===== src/rtl/io_idb_arbiter.sv =====
// io_idb_arbiter: round-robin owner of the 8-bit IDB output path.
// Grants one of up to four requesters at a time, muxes its byte onto IDB with
// an output enable, and inserts a one-cycle turnaround between owners.
// Optional grant-length watchdog: define IDB_ARB_TIMEOUT_EN.
module io_idb_arbiter #(
  parameter int NREQ    = 4,
  parameter int TIMEOUT = 255
) (
  input  logic        sysclk,
  input  logic        sys_rst,
  input  logic [3:0]  req,
  input  logic [3:0]  rel,
  input  logic [31:0] data_in,
  output logic [3:0]  gnt,
  output logic [1:0]  owner,
  output logic [7:0]  idb_out,
  output logic        idb_oe,
  output logic        busy,
  output logic        timeout_err
);

  typedef enum logic [1:0] {IDLE, GRANT, TURN} state_t;

  // Reset owner is the last requester so requester 0 wins the first round.
  localparam logic [1:0] OWNER_RST = 2'(NREQ - 1);

  // Parameter legality is checked at elaboration.
  if (NREQ < 2 || NREQ > 4) begin : g_bad_nreq
    $error("io_idb_arbiter: NREQ must be 2..4");
  end
  if (TIMEOUT < 1 || TIMEOUT > 255) begin : g_bad_timeout
    $error("io_idb_arbiter: TIMEOUT must be 1..255");
  end

  state_t      state_q, state_d;
  logic [3:0]  gnt_q, gnt_d;
  logic [1:0]  owner_q, owner_d;
  logic        oe_q, oe_d;
  logic [3:0]  req_m;
  logic [7:0]  data_arr [4];
  logic        any_req;
  logic [1:0]  winner;
  logic        normal_exit;

  // Requests above NREQ are masked; byte lanes are split per requester.
  for (genvar gi = 0; gi < 4; gi++) begin : g_lane
    assign req_m[gi]    = (gi < NREQ) ? req[gi] : 1'b0;
    assign data_arr[gi] = data_in[8*gi +: 8];
  end

  // Requester index k positions above base, wrapping at NREQ.
  function automatic logic [1:0] rr_idx(input logic [1:0] base, input int k);
    return 2'((int'(base) + k) % NREQ);
  endfunction

  // Round-robin search starting just above the current owner.
  always_comb begin
    any_req = 1'b0;
    winner  = owner_q;
    for (int k = 1; k <= 4; k++) begin
      if (k <= NREQ && !any_req && req_m[rr_idx(owner_q, k)]) begin
        any_req = 1'b1;
        winner  = rr_idx(owner_q, k);
      end
    end
  end

  // Only the owner's own rel or req drop ends its grant.
  assign normal_exit = rel[owner_q] | ~req[owner_q];

`ifdef IDB_ARB_TIMEOUT_EN
  localparam logic [7:0] TO_LAST = 8'(TIMEOUT - 1);
  logic [7:0] cnt_q, cnt_d;
  logic       terr_q, terr_d;
`endif

  // Next-state and registered-output logic for IDLE -> GRANT -> TURN.
  always_comb begin
    state_d = state_q;
    gnt_d   = gnt_q;
    owner_d = owner_q;
    oe_d    = oe_q;
`ifdef IDB_ARB_TIMEOUT_EN
    cnt_d   = cnt_q;
    terr_d  = 1'b0;
`endif
    case (state_q)
      IDLE: begin
        gnt_d = 4'b0000;
        oe_d  = 1'b0;
        if (any_req) begin
          state_d = GRANT;
          gnt_d   = 4'b0001 << winner;
          owner_d = winner;
          oe_d    = 1'b1;
`ifdef IDB_ARB_TIMEOUT_EN
          cnt_d   = 8'd0;
`endif
        end
      end
      GRANT: begin
`ifdef IDB_ARB_TIMEOUT_EN
        cnt_d = cnt_q + 8'd1;
`endif
        if (normal_exit) begin
          state_d = TURN;
          gnt_d   = 4'b0000;
          oe_d    = 1'b0;
        end
`ifdef IDB_ARB_TIMEOUT_EN
        else if (cnt_q == TO_LAST) begin
          // Forced release; owner is kept so the next round skips past it.
          state_d = TURN;
          gnt_d   = 4'b0000;
          oe_d    = 1'b0;
          terr_d  = 1'b1;
        end
`endif
      end
      TURN: begin
        state_d = IDLE;
        gnt_d   = 4'b0000;
        oe_d    = 1'b0;
      end
      default: begin
        state_d = IDLE;
        gnt_d   = 4'b0000;
        oe_d    = 1'b0;
      end
    endcase
  end

  // State and output registers, cleared immediately by sys_rst.
  always_ff @(posedge sysclk or posedge sys_rst) begin
    if (sys_rst) begin
      state_q <= IDLE;
      gnt_q   <= 4'b0000;
      owner_q <= OWNER_RST;
      oe_q    <= 1'b0;
`ifdef IDB_ARB_TIMEOUT_EN
      cnt_q   <= 8'd0;
      terr_q  <= 1'b0;
`endif
    end else begin
      state_q <= state_d;
      gnt_q   <= gnt_d;
      owner_q <= owner_d;
      oe_q    <= oe_d;
`ifdef IDB_ARB_TIMEOUT_EN
      cnt_q   <= cnt_d;
      terr_q  <= terr_d;
`endif
    end
  end

  assign gnt     = gnt_q;
  assign owner   = owner_q;
  assign idb_oe  = oe_q;
  assign busy    = (state_q != IDLE);
  assign idb_out = (state_q == GRANT) ? data_arr[owner_q] : 8'h00;
`ifdef IDB_ARB_TIMEOUT_EN
  assign timeout_err = terr_q;
`else
  assign timeout_err = 1'b0;
`endif

endmodule


===== config.mk =====
export PLATFORM = ihp-sg13g2
export DESIGN_NAME = io_idb_arbiter
export DESIGN_NICKNAME = d
export VERILOG_FILES = /design/src/rtl/io_idb_arbiter.sv
export SDC_FILE = /design/constraint.sdc
export NUM_CORES = 1
export LEC_CHECK = 0
export CORE_AREA = 35 35 98 101
export CTS_BUF_LIST = sg13g2_buf_8
export CTS_CLUSTER_SIZE = 5
export DETAILED_ROUTE_END_ITERATION = 16
export DIE_AREA = 0 0 133 136
export DONT_BUFFER_PORTS = 1
export PLACE_DENSITY_LB_ADDON = 0.2
export SKIP_CTS_REPAIR_TIMING = 1
export SLEW_MARGIN = 20
export SYNTH_ARGS = -nofsm -noshare
export SYNTH_HDL_FRONTEND = slang
export SYNTH_SLANG_ARGS = --single-unit
export TNS_END_PERCENT = 20

===== constraint.sdc =====
create_clock -name sysclk -period 0.85 [get_ports sysclk]
set_input_delay 0.17 -clock sysclk [delete_from_list [all_inputs] [get_ports sysclk]]
set_output_delay 0.17 -clock sysclk [all_outputs]
set_load 0.01 [all_outputs]

* Word level (Yosys, flattened, before mapping) *
Cells that the tools add are included.

storage, ports and cells
  bits of input ports = 42
  logic and storage cells = 64
  bits in registers = 9
  output and inout bits = 17

operators by class
  add/sub/neg operators = 4
  shift operators = 1
  bitwise gates (word level) = 3
  equal/unequal tests = 3
  $lt $le $gt $ge = 6
  mux-type cells = 33
  reduce and logical (&&, ||, !) cells = 10

operator list
  operator                                                    count
  two-way mux 8 bit                                           3
  binary-select mux 8 bit (select 2 bit)                      1
  less-than comparator 2 x 3 -> 1 bit, second input constant  5
  binary-select mux 1 bit (select 2 bit)                      6
  two-way mux 1 bit                                           12
  two-way mux 2 bit                                           6
  two-way mux 4 bit                                           2
  one-hot mux 4 bit (2 select lines)                          1
  adder 2 x 1 -> 2 bit, second input constant                 2
  adder 2 bit, second input constant                          2
  != test 2 bit, second input constant                        2
  one-hot mux 2 bit (2 select lines)                          1
  AND reduction 2 bit                                         2
  << shifter 1 x 2 -> 4 bit, first input constant             1
  greater-or-equal comparator 3 bit, second input constant    1
  logical AND 1 bit                                           3
  logical NOT 1 bit                                           3
  inverter 2 -> 3 bit                                         1
  == test 2 x 1 -> 1 bit, second input constant               1
  logical NOT 2 bit                                           1
  one-hot mux 1 bit (2 select lines)                          1
  nonzero test 2 bit                                          1
  inverter 1 bit                                              1
  OR 1 bit                                                    1

* Logic depth before layout (Yosys ltp) *
Gate-level depths: netlist of run 1.

  depth after elaboration = 16
  gate-level depth with buffers = 6
  depth with buffers taken out = 4

* Worst setup path after synthesis of run 1 *
OpenSTA, ideal clock, no wires.

  path type = reg2reg
  start = register owner_q[1] (netlist: owner[1])
  end = register oe_q (netlist: idb_oe)
  stages on the path, launching flop included = 6
  path buffers = 1
  data required time = 731 ps
  setup slack = -25 ps
  period minus slack after synthesis = 875 ps
  arrival = 756 ps
  setup time = 119 ps
  cells stage by stage = dfrbpq_1 -> buf_16 -> inv_8 -> mux4_1 -> and2_1 -> a21o_1

between the ends
  longest elaborated chain between the ends = 15
  elaborated cells on any way between the ends = 31
  those cells by class = add/sub (4); eq/ne (1); mux (18); bitwise (2); reduce/logical (6)

ends and longest elaborated chain
  item                                     line  RTL
  from (decl)                              37    logic [1:0] owner_q, owner_d;
  from (signal assigned)                   147   owner_q <= owner_d;
  adder 2 x 1 -> 2 bit                     53    return 2'((int'(base) + k) % NREQ);
  binary-select mux 1 bit (select 2 bit)   61    if (k <= NREQ && !any_req && req_m[rr_idx(owner_q, k)]) begin
  two-way mux 1 bit (implied by the code)  61
  two-way mux 1 bit                        61
  logical NOT 1 bit                        61
  logical AND 1 bit                        61
  two-way mux 1 bit                        61
  logical NOT 1 bit                        61
  logical AND 1 bit                        61
  two-way mux 1 bit                        61
  logical NOT 1 bit                        61
  logical AND 1 bit                        61
  two-way mux 1 bit                        61
  two-way mux 1 bit                        91    if (any_req) begin
  one-hot mux 1 bit (2 select lines)       87    case (state_q)
  to (signal assigned)                     139   oe_q <= 1'b0;
  to (signal assigned)                     148   oe_q <= oe_d;
  to (decl)                                38    logic oe_q, oe_d;

Several ways; a longest one is shown, not always the timed one. The select of a mux whose other input is x is not followed.
A chain may end at the register's enable or synchronous reset.

* Final worst setup path of run 1 *
  start = register owner_q[0] (netlist: owner[0])
  end = output idb_out[3]

between the ends
  longest elaborated chain between the ends = 5

ends and longest elaborated chain
  item                                                   line  RTL
  inverter 2 -> 3 bit (implied by the code)              160   assign idb_out = (state_q == GRANT) ? data_arr[owner_q] : 8'h00;
  binary-select mux 8 bit (select 2 bit)                 160
  two-way mux 8 bit (implied by the code) (2 in series)  160
  two-way mux 8 bit                                      160
  to (decl)                                              16    output logic [7:0] idb_out,

No other way between the ends. The select of a mux whose other input is x is not followed.

==> results of run 1 <==
-- cells by family after synthesis --
family | after synthesis | synth area share, %
AND/OR/NAND/NOR | 35 | 23.4
multiplexers | 11 | 27.0
AO/OA/AOI/OAI | 10 | 6.69
buffers and inverters | 10 | 11.1
flip-flops | 9 | 31.3
other | 1 | 0.515
-- metrics by stage --
step	setup WS, ns	cell area, um^2	power [W]
floorplan	-0.00187	1410	0.00215
global placement	-0.0719	1450	0.00233
detailed placement	-0.0528	1450	0.00234
CTS	-0.205	1520	0.00273
global route	-0.148	1580	0.00296
finish	-0.117	1580	0.00280
-- worst max path at each step --
stage / slack [ns] / start / end
after floorplan: -0.002 / owner[1] / idb_oe
after global placement: -0.07 / owner[0] / gnt[3]
after detailed placement: -0.05 / owner[0] / idb_out[3]
after CTS: -0.20 / owner[0] / idb_out[3]
after global routing: -0.15 / owner[0] / idb_out[3]
final: -0.12 / owner[0] / idb_out[3]
-- power groups by stage --
stage / sequential, W / clock [W] / combinational (W)
2_1_floorplan: 0.000915 / 0 / 0.00124
3_3_place_gp: 0.00100 / 0 / 0.00133
3_5_place_dp: 0.00101 / 0 / 0.00133
4_1_cts: 0.00101 / 0.000381 / 0.00134
5_1_grt: 0.00104 / 0.000398 / 0.00152
6_report: 0.00101 / 0.000374 / 0.00142
-- cell usage in the layout, fill, tap and decap left out, types with 2 or more instances in the layout --
cell / instances
mux4_1: 9
nor2b_1: 7
o21ai_1: 9
and2_1: 2
nand2_1: 2
dfrbpq_2: 2
nand3_1: 6
buf_8: 3
and2_2: 8
buf_2: 5
dfrbpq_1: 7
or2_1: 2
inv_1: 3
buf_1: 11
-- layer usage --
layer   global-route usage, %  vias up
Metal3                   3.85        0
Metal1                      -      320
Metal2                   8.87      245
Metal5                      0        -
Metal4                      0        0
-- flip-flops by register name, summed over array words and instances, names as in the netlist --
signal	count
gnt	4
state_q	2
idb_oe	1
owner	2
-- critical path, cell delays in order (launching register included) --
cell and delay (ns):
dfrbpq_2 0.24, buf_16 0.11, mux4_1 0.22, and2_2 0.11
-- cell type report --
type                            count  area share [%]
Tie cell                            1           0.460
Timing Repair Buffer               18            11.7
Sequential cell                     9            28.2
Inverter                            4            2.30
Multi-Input combinational cell     56            52.5
Clock inverter                      1           0.345
Clock buffer                        3            4.49
==> run summary, run 1 <==
Avg Vias per Cell = 6.14
Worst Path Class, Setup = reg2out
H-tree depth = 1
Clk_skew = 0.00156 ns
Total net switching power = 0.000824 W
Final period utilization = 114%
Die Wd = 133 um
Metal3 routed WL = 1360 um
Int Power = 0.00198 W
Tmin final = 0.967 ns
P per Cell Area = 1780 nW/um^2
Critical path arrival = 0.80 ns
Sequential area share after synthesis = 31.3%
Area Overhead vs Synth = 11.8%
Hold Fails Final Rpt = 0
Setup violations, final = 14
Comb pwr share = 50.6%
CP Launch Type = register
RR Startpoint = owner[1]
Row count = 16
Max-slew headroom = 89.9%
Starting Density = 37.1%
Cell Area, Synth = 1410 um^2
Die area = 18100 um^2
Syn Area/Cell = 18.5 um^2
Initial antenna violation count = 0
Fraction of synthesized cell area taken by the top area cell type = 31.3%
Residual DRC count = 0
Area leader, netlist = dfrbpq_1
First DRT Iteration DRCs = 48
# Taps = 0
Synth unique cells = 24
F_max = 1.03 GHz
Worst R2R End = gnt[0]
Ys flop type = dfrbpq_1
Share of cells above drive strength 1 = 28.3%
Violated checks = setup timing
CTS tree = done
FF+latch area = 445 um^2
GRT overflow = 0
DRT antenna net count = 0
Worst-Skew Late Latency = 0.12 ns
Vias in the first global route = 627
Outcome = complete, but fails checks
Sw frac = 29.4%
Clock sink total = 9
Fillers = 240
Routed vias = 565
First-pass GRT wire length = 5510 um
WL/cell = 45.7 um
Routability cong. = 0.500
Largest net degree at the start of global routing = 9
# IOs = 59
Die Span Y = 136 um
CTS buffer count = 3
Layout Cells excl Fill = 92
Worst setup margin = -0.117 ns
Leakage = 148 nW
Buffers added on ports = 0
Peak VDD IR = 12600 uV
Clock root cell = buf_8
Unrepaired setup endpoints after global routing = yes
R2R Setup Slk = -0.06 ns
Multi-input gate area = 827 um^2
Ys Warns = 1
Placed cell count = 88
Antenna diodes = 0
Critical path required time = 0.68 ns
Worst reg2reg path depth = 4
Max-fanout violation count = 0
Clock transition at path regs = 0.02 ns
Slew at the pin with the worst max-slew slack = 0.252 ns
Count leader, synth = and2_1
Crit. End Element = output port
Fin nets = 135
Dpl hpwl = 3810 um
Max clock buf depth = 2
Clk pwr share = 13.4%
Most instantiated cells after synthesis = 10 x and2_1, 9 x dfrbpq_1, 9 x mux4_1, 9 x o21ai_1, 8 x nor2b_1
Count of pins over their slew limit = 0
Setup tns final = -1.17 ns
Synth area leaders = dfrbpq_1 31%, mux4_1 24%, and2_1 6.4%
Seq cells post-synth = 9
Drt pass-1 iters = 2
Syn nets = 118
WHS = 0.230 ns
Final core utilization = 41.5%
Crit Path Max Fanout = 8
Top layer in use = Metal3
Metal4 WL = 0 um
Area of the core = 3800 um^2
Hold WC Path Type = in2async
Max-Cap Viols = 0
Drt total wl = 4200 um
Sequential Power Share = 36.0%
DRT Metal2 WL = 2840 um
Total GRT Usage = 3.03%
Synthesized instance count = 76
Power figures use the tool's default switching activity.
==> inputs of run 2 (changes only) <==
--- a/config.mk
+++ b/config.mk
@@ -5,13 +5,11 @@
 export SDC_FILE = /design/constraint.sdc
 export NUM_CORES = 1
 export LEC_CHECK = 0
-export CORE_AREA = 35 35 98 101
+export CORE_UTILIZATION = 33
 export CTS_BUF_LIST = sg13g2_buf_8
 export CTS_CLUSTER_SIZE = 5
 export DETAILED_ROUTE_END_ITERATION = 16
-export DIE_AREA = 0 0 133 136
 export DONT_BUFFER_PORTS = 1
-export PLACE_DENSITY_LB_ADDON = 0.2
 export SKIP_CTS_REPAIR_TIMING = 1
 export SLEW_MARGIN = 20
 export SYNTH_ARGS = -nofsm -noshare
==> run 2 against run 1 <==
Against the previous run: count of clock-buffer cells in the layout is the same; final area is 0.69% lower; clock skew hardly changed; setup slack better by 0.0097 ns; critical path type unchanged; power shrank 1.4%; clock power is essentially flat; combinational power is essentially flat; flip-flop and latch count did not move; critical path depth is the same; cell count did not move; the run still ends with setup timing unresolved.
==> run summary, run 2 (synthesis results as in run 1) <==
Outcome = complete, but fails checks (unchanged)
Violated checks = setup timing (unchanged)
Leakage = 155 nW (was 148 nW)
Grt Metal4 use = 0% (unchanged)
Clock transition at path regs = 0.03 ns (was 0.02 ns)
First DRT Iteration DRCs = 26 (was 48)
H-tree depth = 1 (unchanged)
Final Power = 0.00276 W (was 0.00280 W)
Worst path slowest cell = dfrbpq_2 (unchanged)
Worst hold stages = 4
Critical path required time = 0.68 ns (about the same)
Slew at the pin with the worst max-slew slack = 0.202 ns (was 0.252 ns)
DRT antenna net count = 0 (unchanged)
Starting Density = 36.0% (was 37.1%)
Critical-path cell list = buf_16 > mux4_1 > and2_2 (unchanged)
Peak VDD IR = 3710 uV (was 12600 uV)
Routability cong. = 0.477 (was 0.500)
Worst-Skew Late Latency = 0.12 ns (about the same)
Worst reg2reg path depth = 5 (was 4)
WL/cell = 35.4 um (was 45.7 um)
GRT overflow = 0 (unchanged)
Layout Cells excl Fill = 92 (unchanged)
FF+latch area = 445 um^2 (unchanged)
Cell depth of the worst setup path = 3 (unchanged)
Max-fanout violation count = 0 (unchanged)
Drt pass-1 iters = 4 (was 2)
# Taps = 0 (unchanged)
Dpl hpwl = 2930 um (was 3810 um)
Worst setup margin = -0.107 ns (was -0.117 ns)
Clock root cell = buf_8 (unchanged)
Crit path launch = owner[0] (unchanged)
Vias in the first global route = 599 (was 627)
Metal3 usage = 5.31% (was 3.85%)
Bufs and invs on worst path = 1 (unchanged)
P per Cell Area = 1760 nW/um^2 (was 1780 nW/um^2)
Delay-heaviest family, CP = flip-flops (unchanged)
Unrepaired setup endpoints after global routing = yes (unchanged)
Max-Cap Viols = 0 (unchanged)
Setup violations, final = 14 (unchanged)
Die Span Y = 100 um (was 136 um)
Die Wd = 100 um (was 133 um)
Routed vias = 608 (was 565)
CP max stage delay = 0.23 ns (was 0.24 ns)
Most frequent cells in the layout = 13 x buf_1, 9 x o21ai_1, 9 x mux4_1 (was 11 x buf_1, 9 x o21ai_1, 9 x mux4_1)
Commonest non-fill, non-tap cell in the layout = buf_1 (unchanged)
Placed cell count = 85 (was 88)
F_max = 1.04 GHz (was 1.03 GHz)
Initial antenna violation count = 0 (unchanged)
Final period utilization = 113% (was 114%)
Residual DRC count = 0 (unchanged)
Multi-input gate area = 820 um^2 (was 827 um^2)
CTS buffer count = 3 (unchanged)
Post-route design area = 1570 um^2 (was 1580 um^2)
Fin nets = 135 (unchanged)
Tmin final = 0.957 ns (was 0.967 ns)
Worst Path Class, Setup = reg2out (unchanged)
# IOs = 59 (unchanged)
Row count = 16 (unchanged)
Gr busiest metal = Metal2 (unchanged)
Area of the core = 3920 um^2 (was 3800 um^2)
RR Startpoint = owner[0] (was owner[1])
Avg Vias per Cell = 6.61 (was 6.14)
Placed cell area = 1420 um^2 (was 1450 um^2)
Critical path arrival = 0.79 ns (was 0.80 ns)
Drt total wl = 3260 um (was 4200 um)
Hold Fails Final Rpt = 0 (unchanged)
Largest net degree at the start of global routing = 9 (unchanged)
Fillers = 258 (was 240)
Buffers added on ports = 0 (unchanged)
Max reg flops = 4 (unchanged)
CTS tree = done (unchanged)
Share of cells above drive strength 1 = 23.9% (was 28.3%)
Max-slew headroom = 92.0% (was 89.9%)
First-pass GRT wire length = 4540 um (was 5510 um)
Hold Crit Start = req[0]
Antenna diodes = 0 (unchanged)
Clk_skew = 0.00154 ns (was 0.00156 ns)
Place WS = -0.0456 ns (was -0.0528 ns)
Area Overhead vs Synth = 11.1% (was 11.8%)
Max clock buf depth = 2 (unchanged)
Hold WC Path Type = in2reg (was in2async)
Crit Path Max Fanout = 8 (unchanged)
Clock sink total = 9 (unchanged)
Die area = 10100 um^2 (was 18100 um^2)
Count of pins over their slew limit = 0 (unchanged)
Crit. End Element = output port (unchanged)
Total GRT Usage = 4.37% (was 3.03%)
Final core utilization = 40.0% (was 41.5%)
Metal2 Track Usage GR = 13.2% (was 8.87%)
CP Launch Type = register (unchanged)
==> run 2: final timing paths <==
check	end	slack (ns)
worst max-delay path	idb_out[4]	-0.11
worst min-delay path	gnt[2]	0.30
worst max register to register	gnt[1]	-0.08
worst min register to register	gnt[2]	0.32
max in group asynchronous	gnt[2]	0.39
min in group asynchronous	owner[1]	0.32
==> run 2: stage by stage <==
step | hold slack, ns | TNS, ns
finish | 0.298 | -1.16
global route | 0.311 | -1.83
CTS | 0.294 | -1.81
detailed placement | 0.321 | -0.504
global placement | 0.323 | -0.643
floorplan | 0.293 | -0.00187
==> run 2: cell type report <==
| class | count | share of cell area [%] |
|---|---|---|
| Clock inverter | 1 | 0.348 |
| Clock buffer | 3 | 4.52 |
| Timing Repair Buffer | 18 | 11.6 |
| Tie cell | 1 | 0.463 |
| Inverter | 4 | 2.32 |
| Multi-Input combinational cell | 56 | 52.4 |
| Sequential cell | 9 | 28.4 |
==> run 2: routing by layer <==
layer,vias to the layer above,wire length [um]
Metal5,-,0
Metal4,0,45
Metal3,5,1010
Metal2,281,2200
Metal1,322,-
==> run 2: power by group <==
group          switching [W]  internal (W)
registers           0.000144      0.000849
logic               0.000540      0.000852
clock network       0.000113      0.000263
==> run 2: worst register-to-register path, stage delays in order, from the launching register on <==
cell and delay [ns]:
dfrbpq_2 0.23, buf_1 0.09, nand3_1 0.06, nor2b_1 0.09
or4_1 0.23, o21ai_1 0.10
==> inputs of run 3 (changes only) <==
--- a/config.mk
+++ b/config.mk
@@ -5,10 +5,11 @@
 export SDC_FILE = /design/constraint.sdc
 export NUM_CORES = 1
 export LEC_CHECK = 0
-export CORE_UTILIZATION = 33
+export CORE_AREA = 18 18 81 84
 export CTS_BUF_LIST = sg13g2_buf_8
 export CTS_CLUSTER_SIZE = 5
 export DETAILED_ROUTE_END_ITERATION = 16
+export DIE_AREA = 0 0 99 102
 export DONT_BUFFER_PORTS = 1
 export SKIP_CTS_REPAIR_TIMING = 1
 export SLEW_MARGIN = 20
==> run 3 against run 2 <==
Against the previous run: the flow still finishes with violations (setup timing); non-clock buffer count decreased by 1; worst hold slack got worse by 0.092 ns; die area rose by 0.26%; first-iteration DRC count shrank 38%; count of clock-buffer cells in the layout unchanged; final area decreased by 2.7%; critical path depth did not move; sequential power decreased by 0.4%; utilization shrank 1.9 points; fmax hardly changed; critical endpoint is now idb_out[3].
==> run summary, run 3 (synthesis results as in run 1) <==
Worst reg2reg path depth = 5 (unchanged)
Routability cong. = 0.592 (was 0.477)
P per Cell Area = 1760 nW/um^2 (about the same)
Fillers = 258 (unchanged)
Max-slew headroom = 91.2% (was 92.0%)
Die Wd = 99 um (was 100 um)
Worst Path Class, Setup = reg2out (unchanged)
Row count = 17 (was 16)
Critical path arrival = 0.79 ns (about the same)
Drt pass-1 iters = 4 (unchanged)
First-pass GRT wire length = 4800 um (was 4540 um)
Slew at the pin with the worst max-slew slack = 0.221 ns (was 0.202 ns)
Avg Vias per Cell = 6.12 (was 6.61)
# IOs = 59 (unchanged)
Clock sink total = 9 (unchanged)
Largest net degree at the start of global routing = 9 (unchanged)
Count of pins over their slew limit = 0 (unchanged)
Critical path required time = 0.68 ns (about the same)
Most frequent cells in the layout = 12 x buf_1, 10 x and2_1, 9 x o21ai_1, 9 x mux4_1 (was 13 x buf_1, 9 x o21ai_1, 9 x mux4_1)
Buffers added on ports = 0 (unchanged)
Final Power = 0.00269 W (was 0.00276 W)
Final core utilization = 38.0% (was 40.0%)
Fin nets = 134 (was 135)
Crit Path Max Fanout = 8 (unchanged)
CP Launch Type = register (unchanged)
Dpl hpwl = 2770 um (was 2930 um)
Worst R2R End = gnt[0] (was gnt[1])
WHS = 0.206 ns (was 0.298 ns)
First DRT Iteration DRCs = 16 (was 26)
Clk_skew = 0.00225 ns (was 0.00154 ns)
Hold WC Path Type = in2async (was in2reg)
Die area = 10100 um^2 (about the same)
Hold Fails Final Rpt = 0 (unchanged)
Sw frac = 29.5% (was 28.9%)
Antenna diodes = 0 (unchanged)
Routed vias = 557 (was 608)
Final period utilization = 113% (about the same)
Peak VDD IR = 3750 uV (was 3710 uV)
Commonest non-fill, non-tap cell in the layout = buf_1 (unchanged)
CTS tree = done (unchanged)
Area of the core = 4010 um^2 (was 3920 um^2)
Worst-Skew Late Latency = 0.12 ns (about the same)
Clock transition at path regs = 0.03 ns (about the same)
Vias in the first global route = 646 (was 599)
RR Startpoint = owner[1] (was owner[0])
Total net switching power = 0.000793 W (was 0.000797 W)
Sequential Power Share = 36.8% (was 36.0%)
Residual DRC count = 0 (unchanged)
Initial antenna violation count = 0 (unchanged)
# Taps = 0 (unchanged)
H-tree depth = 1 (unchanged)
Multi-input gate area = 809 um^2 (was 820 um^2)
Max-fanout violation count = 0 (unchanged)
Area Overhead vs Synth = 8.11% (was 11.1%)
Total GRT Usage = 4.46% (was 4.37%)
Placed cell count = 85 (unchanged)
Int Power = 0.00189 W (was 0.00196 W)
F_max = 1.04 GHz (about the same)
Starting Density = 35.2% (was 36.0%)
Worst setup margin = -0.108 ns (was -0.107 ns)
R2R Setup Slk = -0.06 ns (was -0.08 ns)
Clk pwr share = 13.9% (was 13.6%)
Die Span Y = 102 um (was 100 um)
Setup violations, final = 16 (was 14)
Leakage = 164 nW (was 155 nW)
Max reg flops = 4 (unchanged)
Comb pwr share = 49.3% (was 50.4%)
Tmin final = 0.958 ns (was 0.957 ns)
Max clock buf depth = 2 (unchanged)
Violated checks = setup timing (unchanged)
Max-Cap Viols = 0 (unchanged)
Unrepaired setup endpoints after global routing = yes (unchanged)
Share of cells above drive strength 1 = 16.5% (was 23.9%)
FF+latch area = 445 um^2 (unchanged)
CTS buffer count = 3 (unchanged)
WL/cell = 34.4 um (was 35.4 um)
Drt total wl = 3130 um (was 3260 um)
Crit. End Element = output port (unchanged)
Layout Cells excl Fill = 91 (was 92)
GRT overflow = 0 (unchanged)
Clock root cell = buf_8 (unchanged)
DRT antenna net count = 0 (unchanged)
Outcome = complete, but fails checks (unchanged)
==> run 3: through the flow <==
| stage | TNS [ns] | setup WS, ns | instance area (um^2) |
|---|---|---|---|
| after floorplan | -0.00187 | -0.00187 | 1410 |
| after global placement | -0.623 | -0.0835 | 1420 |
| after detailed placement | -0.629 | -0.0945 | 1420 |
| after CTS | -1.93 | -0.169 | 1500 |
| after global routing | -2.27 | -0.170 | 1520 |
| final | -1.14 | -0.108 | 1520 |
==> run 3: worst max-delay path by stage <==
stage	depth (start not counted)	end	startpoint	slack [ns]
floorplan	5	idb_oe	owner[1]	-0.002
global placement	5	gnt[0]	owner[0]	-0.08
detailed placement	5	gnt[0]	owner[0]	-0.09
CTS	3	idb_out[7]	owner[0]	-0.17
global route	3	idb_out[7]	owner[1]	-0.17
finish	3	idb_out[3]	owner[0]	-0.11
==> run 3: cell type report <==
cell class | instances | share of cell area (%)
Multi-Input combinational cell | 56 | 53.1
Inverter | 4 | 2.26
Clock buffer | 3 | 4.64
Sequential cell | 9 | 29.2
Timing Repair Buffer | 17 | 10.0
Tie cell | 1 | 0.476
Clock inverter | 1 | 0.357
==> run 3: power by group through the flow <==
stage / logic [W] / clock network [W] / registers [W]
detailed placement: 0.00131 / 0 / 0.000993
global route: 0.00146 / 0.000392 / 0.00101
floorplan: 0.00124 / 0 / 0.000915
finish: 0.00132 / 0.000373 / 0.000989
CTS: 0.00131 / 0.000374 / 0.000989
global placement: 0.00129 / 0 / 0.000984
==> run 3: per-layer routing <==
metal | GRT usage [%] | wire length (um)
Metal2 | 12.5 | 1930
Metal5 | 0 | 0
Metal3 | 6.06 | 1180
Metal4 | 0 | 22
==> run 3: critical path: stages (launching register included) <==
cell and delay [ns]:
dfrbpq_2 0.21, buf_8 0.12, mux4_1 0.23, and2_1 0.11
